`src/rtl/ex_stage_unit.sv`:
```
// Execute stage: falling-edge ID/EX operand latch, instruction decode to ALU op,
// 32-bit ALU with zero/overflow flags, and a combinational branch-condition flag.
module ex_stage_unit (
    input  logic        clk,
    input  logic        rst,
    input  logic [31:0] IRi,
    input  logic [31:0] NPCi,
    input  logic [31:0] Ai,
    input  logic [31:0] Bi,
    input  logic [31:0] Immi,
    output logic        cond,
    output logic [31:0] ALUo,
    output logic        ZFo,
    output logic        OFo,
    output logic [31:0] Bo,
    output logic [31:0] IRo
);

    localparam logic [2:0] OP_AND  = 3'b000;
    localparam logic [2:0] OP_OR   = 3'b001;
    localparam logic [2:0] OP_XOR  = 3'b010;
    localparam logic [2:0] OP_NOR  = 3'b011;
    localparam logic [2:0] OP_ADD  = 3'b100;
    localparam logic [2:0] OP_SUB  = 3'b101;
    localparam logic [2:0] OP_SLT  = 3'b110;
    localparam logic [2:0] OP_SLTU = 3'b111;

    logic [31:0] a_q;
    logic [31:0] b_q;
    logic [31:0] ir_q;

    logic [5:0]  opcode;
    logic [5:0]  funct;
    logic        is_alur;
    logic        is_branch;
    logic [2:0]  alu_op;

    logic [31:0] alu_res;
    logic [31:0] sum;
    logic [31:0] diff;
    logic        ovf;

    assign opcode    = ir_q[31:26];
    assign funct     = ir_q[5:0];
    assign is_alur   = (opcode == 6'h00);
    assign is_branch = (opcode == 6'h04) || (opcode == 6'h05);

    // Operand selects come from the already-latched IR, one latch behind IRi.
    always_ff @(negedge clk or negedge rst) begin
        if (!rst) begin
            ir_q <= 32'h0;
            a_q  <= 32'h0;
            b_q  <= 32'h0;
        end else begin
            ir_q <= IRi;
            a_q  <= is_branch ? NPCi : Ai;
            if (is_alur)
                b_q <= Bi;
            else if (is_branch)
                b_q <= {Immi[29:0], 2'b00};
            else
                b_q <= Immi;
        end
    end

    always_comb begin
        alu_op = OP_ADD;
        if (is_alur) begin
            case (funct)
                6'h20, 6'h21: alu_op = OP_ADD;
                6'h22, 6'h23: alu_op = OP_SUB;
                6'h24:        alu_op = OP_AND;
                6'h25:        alu_op = OP_OR;
                6'h26:        alu_op = OP_XOR;
                6'h27:        alu_op = OP_NOR;
                6'h2A:        alu_op = OP_SLT;
                6'h2B:        alu_op = OP_SLTU;
                default:      alu_op = OP_ADD;
            endcase
        end else begin
            case (opcode)
                6'h08, 6'h09: alu_op = OP_ADD;
                6'h0C:        alu_op = OP_AND;
                6'h0D:        alu_op = OP_OR;
                6'h0E:        alu_op = OP_XOR;
                6'h0A:        alu_op = OP_SLT;
                6'h0B:        alu_op = OP_SLTU;
                default:      alu_op = OP_ADD;
            endcase
        end
    end

    assign sum  = a_q + b_q;
    assign diff = a_q - b_q;

    always_comb begin
        alu_res = 32'h0;
        ovf     = 1'b0;
        case (alu_op)
            OP_AND:  alu_res = a_q & b_q;
            OP_OR:   alu_res = a_q | b_q;
            OP_XOR:  alu_res = a_q ^ b_q;
            OP_NOR:  alu_res = ~(a_q | b_q);
            OP_ADD: begin
                alu_res = sum;
                ovf     = (a_q[31] == b_q[31]) && (sum[31] != a_q[31]);
            end
            OP_SUB: begin
                alu_res = diff;
                ovf     = (a_q[31] != b_q[31]) && (diff[31] != a_q[31]);
            end
            OP_SLT:  alu_res = {31'h0, ($signed(a_q) < $signed(b_q))};
            OP_SLTU: alu_res = {31'h0, (a_q < b_q)};
            default: alu_res = 32'h0;
        endcase
    end

    assign ALUo = alu_res;
    assign ZFo  = (alu_res == 32'h0);
    assign OFo  = ovf;
    assign Bo   = b_q;
    assign IRo  = ir_q;
    assign cond = (Ai == 32'h0);

endmodule

```
`config.mk`:
```
export PLATFORM = ihp-sg13g2
export DESIGN_NAME = ex_stage_unit
export DESIGN_NICKNAME = d
export VERILOG_FILES = /design/src/rtl/ex_stage_unit.sv
export SDC_FILE = /design/constraint.sdc
export NUM_CORES = 1
export LEC_CHECK = 0
export BUFFER_PORTS_ARGS = -buffer_cell sg13g2_buf_2
export CORE_ASPECT_RATIO = 0.75
export CORE_UTILIZATION = 25
export DETAILED_ROUTE_END_ITERATION = 10
export GPL_TIMING_DRIVEN = 0
export HOLD_SLACK_MARGIN = 0.15
export MAX_ROUTING_LAYER = Metal4
export PLACE_DENSITY = 0.46
export SLEW_MARGIN = 20
export SYNTH_ARGS = -nofsm -noshare
export SYNTH_HDL_FRONTEND = slang
export SYNTH_SLANG_ARGS = --single-unit
```
`constraint.sdc`:
```
create_clock -name clk -period 4.3 [get_ports clk]
set_clock_uncertainty 0.2 [all_clocks]
set_input_delay 1.29 -clock clk [delete_from_list [all_inputs] [get_ports clk]]
set_output_delay 1.29 -clock clk [all_outputs]
set_load 0.03 [all_outputs]
```
Word-level counts from Yosys, hierarchy flattened
Cells that the tools add are included.
- logic and storage cells: 53
- bits in registers: 96
- output and inout bits: 99
- equality and inequality tests: 26
- add/sub/neg operators: 2
- bitwise logic cells: 4
- reduce and logical (&&, ||, !) cells: 8
- magnitude comparators: 2
- mux-type cells: 8
- operators with widths (operator ; number):
    $pmux 32 s8 ; 1
    $mux 32 ; 3
    $logic_not 32->1 ; 2
    $lt 32x32->1 ; 2
    $eq 6x6->1 const B ; 8
    $add 32x32->32 ; 1
    $and 32x32->32 ; 1
    $not 32->32 ; 1
    $or 32x32->32 ; 1
    $sub 32x32->32 ; 1
    $xor 32x32->32 ; 1
    $eq 6x4->1 const B ; 5
    $pmux 3 s7 ; 1
    $pmux 3 s5 ; 1
    $eq 3x3->1 const B ; 4
    $eq 6x3->1 const B ; 2
    $eq 3x2->1 const B ; 2
    $logic_not 6->1 ; 1
    $eq 3x1->1 const B ; 1
    $logic_not 3->1 ; 1
    $mux 3 ; 1
    $ne 1x1->1 ; 3
    $logic_and 1x1->1 ; 2
    $pmux 1 s2 ; 1
    other kinds (3) ; 3

Logic depth before layout (Yosys ltp)
Gate-level depths: netlist (run 1).
- depth in word-level cells: 7
- depth in mapped cells: 22
- depth with buffers taken out: 14

==> impl_results.md, run 1 <==
* Hold/Removal Path Class: reg -> reg
* Layout Nets at approximately 2.5k
* ANT nets after route at 0
* Setup WS post-layout at -2.74 ns
* Total wire length at approximately 83000 um
* Slowest stage delay, CP at ~0.22 ns
* Routed vias/inst at 6.43
* Rows at 64
* Cts bufs inserted at 17
* DRC at 0
* Starting Density at 25.3%
* Clk sinks at 96
* Fin area at between 20000 and 30000 um^2
* CTS clock-pin slew for the worst setup and hold paths at approximately 0.03 ns
* Worst slew pin tran at 0.390 ns
* Number of global-route vias before repair at between 15k and 20k
* WS Path Type: reg -> out
* Clk root buf: buf_16
* Startpoint types: register
* Pins over their fanout limit at 1
* Drt pass-1 iters at 7
* P&R area growth vs syn at 45.6%
* Core Region at 78600 um^2
* Worst hold slack at slightly above 0.2 ns
* Setup crit end kind: output pin
* Gr ovfl total at 0
* Dpl ws at -3.69 ns
* N_taps at 0
* Ant diodes at 0
* Fillers at ~5.3k
* Dpl hpwl at a little under 70000 um
* Largest net degree at the start of global routing at 17
* Syn avg cell area at 12.0 um^2
* Leak pwr at between 3000 and 4000 nW
* Crit path arrival time at ~5.6 ns
* Die span in x at between 300 and 400 um
* Setup TNS at -67.68 ns
* Setup-failing EPs final at 34
* Register area share after synthesis at around a quarter
* First-pass GRT wire length at roughly 120000 um
* Pwr dens at 130 nW/um^2
* CTS tree: done
* CTS H-tree lvls at 4
* Gr usage total at between 10 and 15%
* #FFs+latches synth at 96
* Post-route total power at between 3 and 4 mW
* Synthesized area at 19900 um^2
* Post-placement cell count at between 2k and 2.5k
* I/O pin cnt at around 260
* CTS Buffer Depth at 2
* Vias at roughly 15k
* Final Max Tran Viols at 0
* Antenna violations before repair at 0
* Ys Warns at 1
* Cts hold-fix bufs at 0
* Synth Instances at 1659
* Most used cell, CP: buf_1
* Syn_nets at 1821
* DIE AREA at ~100000 um^2
* Count of cell types in the netlist at 35
* Final core occ at 36.8%
* Max_cap viols at 0
* Rel. slew slack at 84.5%
* Placed cell areas at roughly 24000 um^2
* Status: complete, but fails checks
* CP max FO at 4
* Worst-Skew Late Latency at between 0.2 and 0.3 ns
* Failing checks: max-fanout violations, negative setup slack
* Max IR drop VDD at roughly 0.0045 V
* Top_reg_cell synth: dfrbpq_1
* Starting DRC count in detailed routing at ~1000
* Non-Filler Instances at between 2k and 2.5k
* Fraction of layout cells with a size suffix above 1 at between 20% and 30%
* Wirelength per Cell at approximately 36 um
* Die Height at between 200 and 300 um
* Count of final hold-check violations at 0
* Critical Path RT at roughly 2.8 ns
* Port-buffer cells at 260
* Slowest cell on crit path: or4_1
* RSZ-0062 raised after global routing: yes
* Routability cong. at between 0.7 and 0.8
==> cell families after synthesis <==
logic type	synth area share [%]
AO/OA/AOI/OAI	26.1
XOR/XNOR	2.26
buffers and inverters	12.5
flip-flops	23.7
multiplexers	4.02
AND/OR/NAND/NOR	31.5
==> registers in the layout, indices dropped and copies added, names as in the netlist <==
register / count
a_q: 32
IRo: 32
Bo: 32
==> path summary, 6_finish.rpt <==
check | startpoint | end | slack, ns | depth (start not counted)
max in group asynchronous | rst | a_q[20] | 0.05 | 5
worst min-delay path | IRo[28] | Bo[31] | 0.20 | 1
worst max register to register | IRo[31] | a_q[20] | 2.16 | 8
min in group asynchronous | rst | a_q[26] | 3.32 | 2
worst min register to register | IRo[28] | Bo[31] | 0.20 | 1
worst max-delay path | IRo[31] | ALUo[2] | -2.74 | 35
==> metal layers <==
layer / vias to the layer above / part of all wire (%) / wire length [um] / track usage (%)
Metal1: 7278 / - / - / -
Metal2: 7051 / 43 / 35800 / 21.9
Metal3: 618 / 52 / 42900 / 19.6
Metal4: 0 / 5.3 / 4360 / 0.359
Metal5: - / 0 / 0 / -
==> Yosys cell counts (all sizes together) (32+ instances only) <==
master | count | share of area (%)
buf | 211 | 10
nor3 | 61 | 2.8
dfrbpq | 96 | 24
and2 | 32 | 1.5
a21oi | 115 | 5.3
nand2b | 52 | 2.4
o21ai | 178 | 8.1
inv | 79 | 2.2
a22oi | 98 | 5.3
nand2 | 154 | 5.6
nor2 | 129 | 4.7
nor2b | 63 | 2.9
nand3 | 62 | 2.8
a21o | 43 | 2.7
nor4 | 36 | 2.0
a221oi | 63 | 4.6
mux2 | 44 | 4.0
==> report_power, final <==
| group | internal [mW] | total (mW) | switching, mW |
|---|---|---|---|
| logic | 0.692 | 1.47 | 0.776 |
| registers | 1.24 | 1.27 | 0.0304 |
| clock network | 0.640 | 1.03 | 0.391 |
==> final cells by class <==
cell class / count / area [um^2] / share of cell area, %
clock buffer: 17 / 771 / 2.66
inverter: 78 / 484 / 1.67
timing repair buffer: 575 / 6790 / 23.4
multi-input combinational: 1273 / 13200 / 45.6
clock inverter: 96 / 523 / 1.80
buffer: 189 / 2440 / 8.44
sequential: 96 / 4750 / 16.4
==> placed cells by master (no fill, tap or decap), drive strengths merged, types with 20 or more instances in the layout <==
cell type,count
a22oi,98
or2,27
buf,781
dfrbpq,96
o21ai,178
nor3,61
and2,32
nor2,129
nand2,154
nand4,20
nand3,62
nor4,36
a21o,43
a221oi,63
a21oi,115
nor2b,63
nand2b,52
inv,174
mux2,44
nand3b,20
==> what timing repair did <==
item,CTS,global route
resized for setup,356,115
setup endpoints to repair,93,72
cloned,0,0
setup buffers,167,67
pin swaps,111,89
==> critical path: cells and delay by family, from the launching register on <==
| kind | cells | cell delay, ns |
|---|---|---|
| AOI/OAI and AO/OA | 4 | 0.38 |
| DFF | 1 | 0.19 |
| buffers and inverters | 28 | 2.18 |
| and+or+nand+nor | 2 | 0.33 |
| xor gates and xnor gates | 1 | 0.07 |
Power figures use the tool's default switching activity.
==> run 2: changes to the inputs <==
- CORE_MARGIN: not set -> 25
- clock period: 4.3 -> 8.3 ns (I/O delays scaled with it)
==> impl_results.md, run 2 (synthesized netlist as in run 1, its figures left out) <==
* Status: complete, but fails checks (unchanged)
* Failing checks: max-fanout violations, negative setup slack (unchanged)
* Register area at 4750 um^2 (about the same)
* Total wire length at 85400 um (was 83000 um)
* Setup WS post-layout at -1.89 ns (was -2.74 ns)
* Cts hold-fix bufs at 0 (unchanged)
* P&R area growth vs syn at 47.8% (was 45.6%)
* Pwr dens at 66.5 nW/um^2 (was 130 nW/um^2)
* Max IR drop VDD at 0.00179 V (was 0.00450 V)
* CTS clock-pin slew for the worst setup and hold paths at 0.03 ns (about the same)
* Fillers at 5272 (was 5306)
* Ant diodes at 0 (unchanged)
* Vias at 15.2k (was 14.9k)
* Cts bufs inserted at 17 (unchanged)
* Placed cell areas at 23600 um^2 (was 23700 um^2)
* Worst slew pin tran at 0.449 ns (was 0.390 ns)
* Most used cell, CP: buf_8 (was buf_1)
* Hold/Removal Path Class: reg -> reg (unchanged)
* Switching Power at 625 uW (was 1.20 mW)
* Critical Path RT at 5.61 ns (was 2.81 ns)
* Slowest cell on crit path: a221oi_1 (was or4_1)
* Slowest stage delay, CP at 0.26 ns (was 0.22 ns)
* Pins over their fanout limit at 1 (unchanged)
* CP max FO at 8 (was 4)
* Logic pwr share at 38.5% (was 38.9%)
* I/O pin cnt at 261 (unchanged)
* Leak pwr at 3260 nW (was 3290 nW)
* Most frequent cells in the layout: 331 x buf_2, 325 x buf_1, 178 x o21ai_1 (was 315 x buf_2, 263 x buf_1, 178 x o21ai_1)
* CTS Buffer Depth at 2 (unchanged)
* Core Region at 78600 um^2 (unchanged)
* Antenna violations before repair at 1 (was 0)
* Fin area at 29400 um^2 (was 29000 um^2)
* Die span in x at 376 um (was 361 um)
* Drt pass-1 iters at 5 (was 7)
* Die Height at 294 um (was 279 um)
* CTS tree: done (unchanged)
* Share of power burned in the clock network at 27.8% (was 27.4%)
* First-pass GRT wire length at 121000 um (was 118000 um)
* Post-route total power at 1.95 mW (was 3.78 mW)
* Port-buffer cells at 260 (unchanged)
* Non-Filler Instances at 2386 (was 2324)
* DRC at 0 (unchanged)
* Clk sinks at 96 (unchanged)
* Critical path buffers and inverters at 9 (was 28)
* Rows at 64 (unchanged)
* Sw frac at 32.0% (was 31.7%)
* Routability cong. at 0.692 (was 0.757)
* WS Path Type: reg -> out (unchanged)
* Number of global-route vias before repair at 15.4k (was 15.0k)
* Max_cap viols at 0 (unchanged)
* Largest net degree at the start of global routing at 17 (unchanged)
* Wirelength per Cell at 35.8 um (was 35.7 um)
* DIE AREA at 111000 um^2 (was 101000 um^2)
* Starting Density at 25.3% (unchanged)
* Crit-path leading delay family: simple AND/OR/NAND/NOR gates (was buffers and inverters)
* Rel. slew slack at 82.1% (was 84.5%)
* Count of final hold-check violations at 0 (unchanged)
* RSZ-0062 raised after global routing: yes (unchanged)
* Pint at 1.33 mW (was 2.58 mW)
* Startpoint types: register (unchanged)
* CTS H-tree lvls at 4 (unchanged)
* Commonest non-fill, non-tap cell in the layout: buf_2 (unchanged)
* Setup TNS at -38.63 ns (was -67.68 ns)
* Final Max Tran Viols at 0 (unchanged)
* Gr usage total at 13.5% (was 14.4%)
* Setup-failing EPs final at 34 (unchanged)
* Area of the multi-input gates at 13300 um^2 (was 13200 um^2)
* Sequential share of power at 33.7% (about the same)
* ANT nets after route at 0 (unchanged)
* Worst-Skew Late Latency at 0.25 ns (about the same)
* Clk root buf: buf_16 (unchanged)
* Setup crit end kind: output pin (unchanged)
* Layout Nets at 2550 (was 2488)
* Crit path arrival time at 7.50 ns (was 5.55 ns)
* Dpl hpwl at 69300 um (was 68200 um)
* Fraction of layout cells with a size suffix above 1 at 28.2% (was 28.6%)
* Final core occ at 37.4% (was 36.8%)
* Starting DRC count in detailed routing at 1169 (was 999)
* N_taps at 0 (unchanged)
* CP Cell Sequence: buf_8, buf_8, nor2b_2, a221oi_1, a22oi_1, buf_4, buf_16, nand2b_1, buf_8, a221oi_1, buf_4, buf_8, a21oi_2, a22oi_1, o21ai_1, a221oi_1, buf_2, nand4_1, nor4_2, nand4_1, nor3_2, and4_2, buf_8
* Post-placement cell count at 2045 (was 2047)
* Gr ovfl total at 0 (unchanged)
* Routed vias/inst at 6.39 (was 6.43)
## run 2: path summary, 6_finish.rpt
path | startpoint | end | slack, ns | depth (start not counted)
setup / recovery | Bo[2] | ZFo | -1.89 | 23
hold / removal | IRo[28] | Bo[0] | 0.22 | 2
setup reg to reg | IRo[31] | a_q[31] | 6.19 | 9
hold reg to reg | IRo[28] | Bo[0] | 0.22 | 2
max in group asynchronous | rst | a_q[11] | 0.71 | 4
min in group asynchronous | rst | a_q[27] | 6.57 | 2
## run 2: cell type report
cell class                      count  share of cell area, %
Multi-Input combinational cell   1273                   45.1
Timing Repair Buffer              646                   24.7
Buffer                            180                   7.93
Clock inverter                     96                   1.78
Clock buffer                       17                   2.62
Inverter                           78                   1.67
Sequential cell                    96                   16.1
## run 2: metal layers
layer | track usage (%) | wire [um] | share of wire (%) | up-vias
Metal4 | 0.467 | 4580 | 5.4 | 0
Metal1 | - | - | - | 7397
Metal5 | - | 0 | 0 | -
Metal3 | 17.3 | 41600 | 49 | 687
Metal2 | 21.8 | 39200 | 46 | 7154
## run 2: through the flow
step                      hold slack (ns)  setup slack (ns)
after detailed placement            0.217             -3.01
after global placement              0.352             -1.99
final                               0.219             -1.89
after floorplan                     0.335             -1.31
after global routing                0.243             -2.10
after CTS                           0.166             -1.85
## run 2: power by group through the flow
stage          clock network [mW]  logic [mW]  registers [mW]
6_report                    0.543       0.753           0.658
5_1_grt                     0.586       0.808           0.660
4_1_cts                     0.545       0.719           0.658
3_5_place_dp               0.0498       0.586           0.659
3_3_place_gp               0.0498       0.567           0.660
2_1_floorplan              0.0498       0.358           0.671
## run 2: repair_timing
action                                  4_1_cts  5_1_grt
resized for setup                           397       84
setup buffers                               231       73
pin swaps                                   133      106
endpoints found under the setup margin       34       34
## run 2: worst register-to-register path: stages, from the launching register on
cell and delay [ns]:
dfrbpq_2 0.18, buf_1 0.07, buf_2 0.09, nor4_1 0.14, buf_1 0.18, and2_1 0.12
buf_1 0.23, buf_1 0.23, buf_1 0.27, mux2_1 0.27
==> run 3: changes to the inputs <==
- clock period: 8.3 -> 12.3 ns (I/O delays scaled with it)
==> impl_results.md, run 3 (synthesized netlist as in run 1, its figures left out) <==
* Die span in x at 376 um (unchanged)
* Pwr dens at 45.5 nW/um^2 (was 66.5 nW/um^2)
* DIE AREA at 111000 um^2 (unchanged)
* Placed cell areas at 23200 um^2 (was 23600 um^2)
* Crit path arrival time at 9.52 ns (was 7.50 ns)
* Commonest non-fill, non-tap cell in the layout: buf_2 (unchanged)
* Cts bufs inserted at 17 (unchanged)
* Routed wl Metal3 at 39800 um (was 41600 um)
* Non-Filler Instances at 2336 (was 2386)
* Dpl hpwl at 68300 um (was 69300 um)
* Fillers at 5349 (was 5272)
* Area of the multi-input gates at 13200 um^2 (was 13300 um^2)
* DRC at 0 (unchanged)
* Worst slew pin tran at 0.351 ns (was 0.449 ns)
* Leak pwr at 3290 nW (was 3260 nW)
* Count of final hold-check violations at 0 (unchanged)
* Wirelength per Cell at 35.8 um (about the same)
* Failing checks: max-fanout violations, negative setup slack (unchanged)
* Gr usage total at 13.0% (was 13.5%)
* Port-buffer cells at 260 (unchanged)
* Rows at 64 (unchanged)
* Vias at 15.0k (was 15.2k)
* Core Region at 78600 um^2 (unchanged)
* RSZ-0062 raised after global routing: yes (unchanged)
* Total wire length at 83600 um (was 85400 um)
* Final Max Tran Viols at 0 (unchanged)
* Slowest cell on crit path: or4_1 (was a221oi_1)
* Clk root buf: buf_16 (unchanged)
* Clk sinks at 96 (unchanged)
* CTS clock-pin slew for the worst setup and hold paths at 0.02 ns (was 0.03 ns)
* Starting DRC count in detailed routing at 1138 (was 1169)
* Fin area at 28600 um^2 (was 29400 um^2)
* CTS Buffer Depth at 2 (unchanged)
* P&R area growth vs syn at 44.1% (was 47.8%)
* CTS tree: done (unchanged)
* ANT nets after route at 0 (unchanged)
* Routability cong. at 0.697 (was 0.692)
* CP Cell Sequence: or4_1, buf_8, nor3_2, buf_1, buf_2, a21oi_2, buf_8, buf_2, buf_2, buf_2, nand3_1, buf_2, buf_1, nand4_1, a221oi_1, o21ai_1, or4_1, or4_1, nor4_2, nand4_1, nor3_1, and4_2, buf_8 (was buf_8, buf_8, nor2b_2, a221oi_1, a22oi_1, buf_4, buf_16, nand2b_1, buf_8, a221oi_1, buf_4, buf_8, a21oi_2, a22oi_1, o21ai_1, a221oi_1, buf_2, nand4_1, nor4_2, nand4_1, nor3_2, and4_2, buf_8)
* Post-placement cell count at 2045 (unchanged)
* WS Path Type: reg -> out (unchanged)
* Layout Nets at 2500 (was 2550)
* Most frequent cells in the layout: 323 x buf_2, 295 x buf_1, 178 x o21ai_1 (was 331 x buf_2, 325 x buf_1, 178 x o21ai_1)
* Metal2 WL at 38700 um (was 39200 um)
* Rel. slew slack at 86.0% (was 82.1%)
* Antenna violations before repair at 0 (was 1)
* Pins over their fanout limit at 1 (unchanged)
* Die Height at 294 um (unchanged)
* Register area at 4740 um^2 (was 4750 um^2)
* Crit-path leading delay family: simple AND/OR/NAND/NOR gates (unchanged)
* I/O pin cnt at 261 (unchanged)
* Number of global-route vias before repair at 14.8k (was 15.4k)
* First-pass GRT wire length at 117000 um (was 121000 um)
* Setup WS post-layout at -1.11 ns (was -1.89 ns)
* Setup-failing EPs final at 26 (was 34)
* Startpoint types: register (unchanged)
* Most used cell, CP: buf_2 (was buf_8)
* Critical path buffers and inverters at 10 (was 9)
* Max_cap viols at 0 (unchanged)
* Gr ovfl total at 0 (unchanged)
* Critical Path RT at 8.41 ns (was 5.61 ns)
* Starting Density at 25.3% (unchanged)
* Hold/Removal Path Class: reg -> reg (unchanged)
* CP max FO at 4 (was 8)
* Largest net degree at the start of global routing at 17 (unchanged)
* Slowest stage delay, CP at 0.27 ns (was 0.26 ns)
* Status: complete, but fails checks (unchanged)
* N_taps at 0 (unchanged)
* Routed vias/inst at 6.44 (was 6.39)
* Setup crit end kind: output pin (unchanged)
* Worst-Skew Late Latency at 0.24 ns (was 0.25 ns)
* Metal4 routed WL at 5100 um (was 4580 um)
* Drt pass-1 iters at 5 (unchanged)
* Ant diodes at 0 (unchanged)
* CTS H-tree lvls at 4 (unchanged)
* Max IR drop VDD at 0.00141 V (was 0.00179 V)
* Fraction of layout cells with a size suffix above 1 at 27.2% (was 28.2%)
-- run 3: routing by layer --
layer   GRT usage (%)  part of all wire, %
Metal5              -                    0
Metal4          0.698                  6.1
Metal2           20.8                   46
Metal3           16.4                   48
-- run 3: report_power, final --
| group | switching, mW | internal (mW) |
|---|---|---|
| clock | 0.138 | 0.224 |
| combinational | 0.268 | 0.228 |
| sequential | 0.00993 | 0.434 |
-- run 3: final cells by class --
type | instances | share of cell area [%]
buffer | 184 | 7.91
timing repair buffer | 592 | 23.4
sequential | 96 | 16.6
inverter | 78 | 1.65
clock inverter | 96 | 1.82
clock buffer | 17 | 2.69
multi-input combinational | 1273 | 46.0
-- run 3: final timing paths --
path / startpoint / endpoint / slack (ns) / cells after the start
setup / recovery: IRo[27] / ZFo / -1.11 / 23
hold / removal: IRo[28] / Bo[0] / 0.25 / 2
setup reg to reg: IRo[27] / a_q[31] / 10.26 / 8
hold reg to reg: IRo[28] / Bo[0] / 0.25 / 2
max in group asynchronous: rst / Bo[14] / 1.31 / 5
min in group asynchronous: rst / a_q[1] / 9.92 / 3
-- run 3: worst register-to-register path, stage by stage, from the launching register on --
cell and delay, ns:
dfrbpq_2 0.19, buf_2 0.09, nor4_1 0.13, buf_1 0.18
and2_1 0.12, buf_1 0.24, buf_1 0.23, buf_1 0.27
mux2_1 0.26
-- run 3: per-stage QoR --
step                      util [%]  setup slack, ns  total power [mW]  setup TNS (ns)  hold WS [ns]
after floorplan                  -           -0.513             0.718           -1.33         0.335
after global placement        28.3            -1.28             0.851          -12.09         0.311
after detailed placement      29.5            -2.17             0.863          -33.34         0.226
after CTS                     34.5            -1.08              1.26          -11.39         0.250
after global routing          36.4            -1.35              1.37          -18.38         0.297
final                         36.4            -1.11              1.30          -12.78         0.248
-- run 3: repair_timing --
item                                   CTS  global route
endpoints found under the hold margin    1             0
hold buffers                             1             0
gates resized for setup                321           165
setup endpoints to repair               34            33
setup buffers                          115           108
pin swaps                               97            96
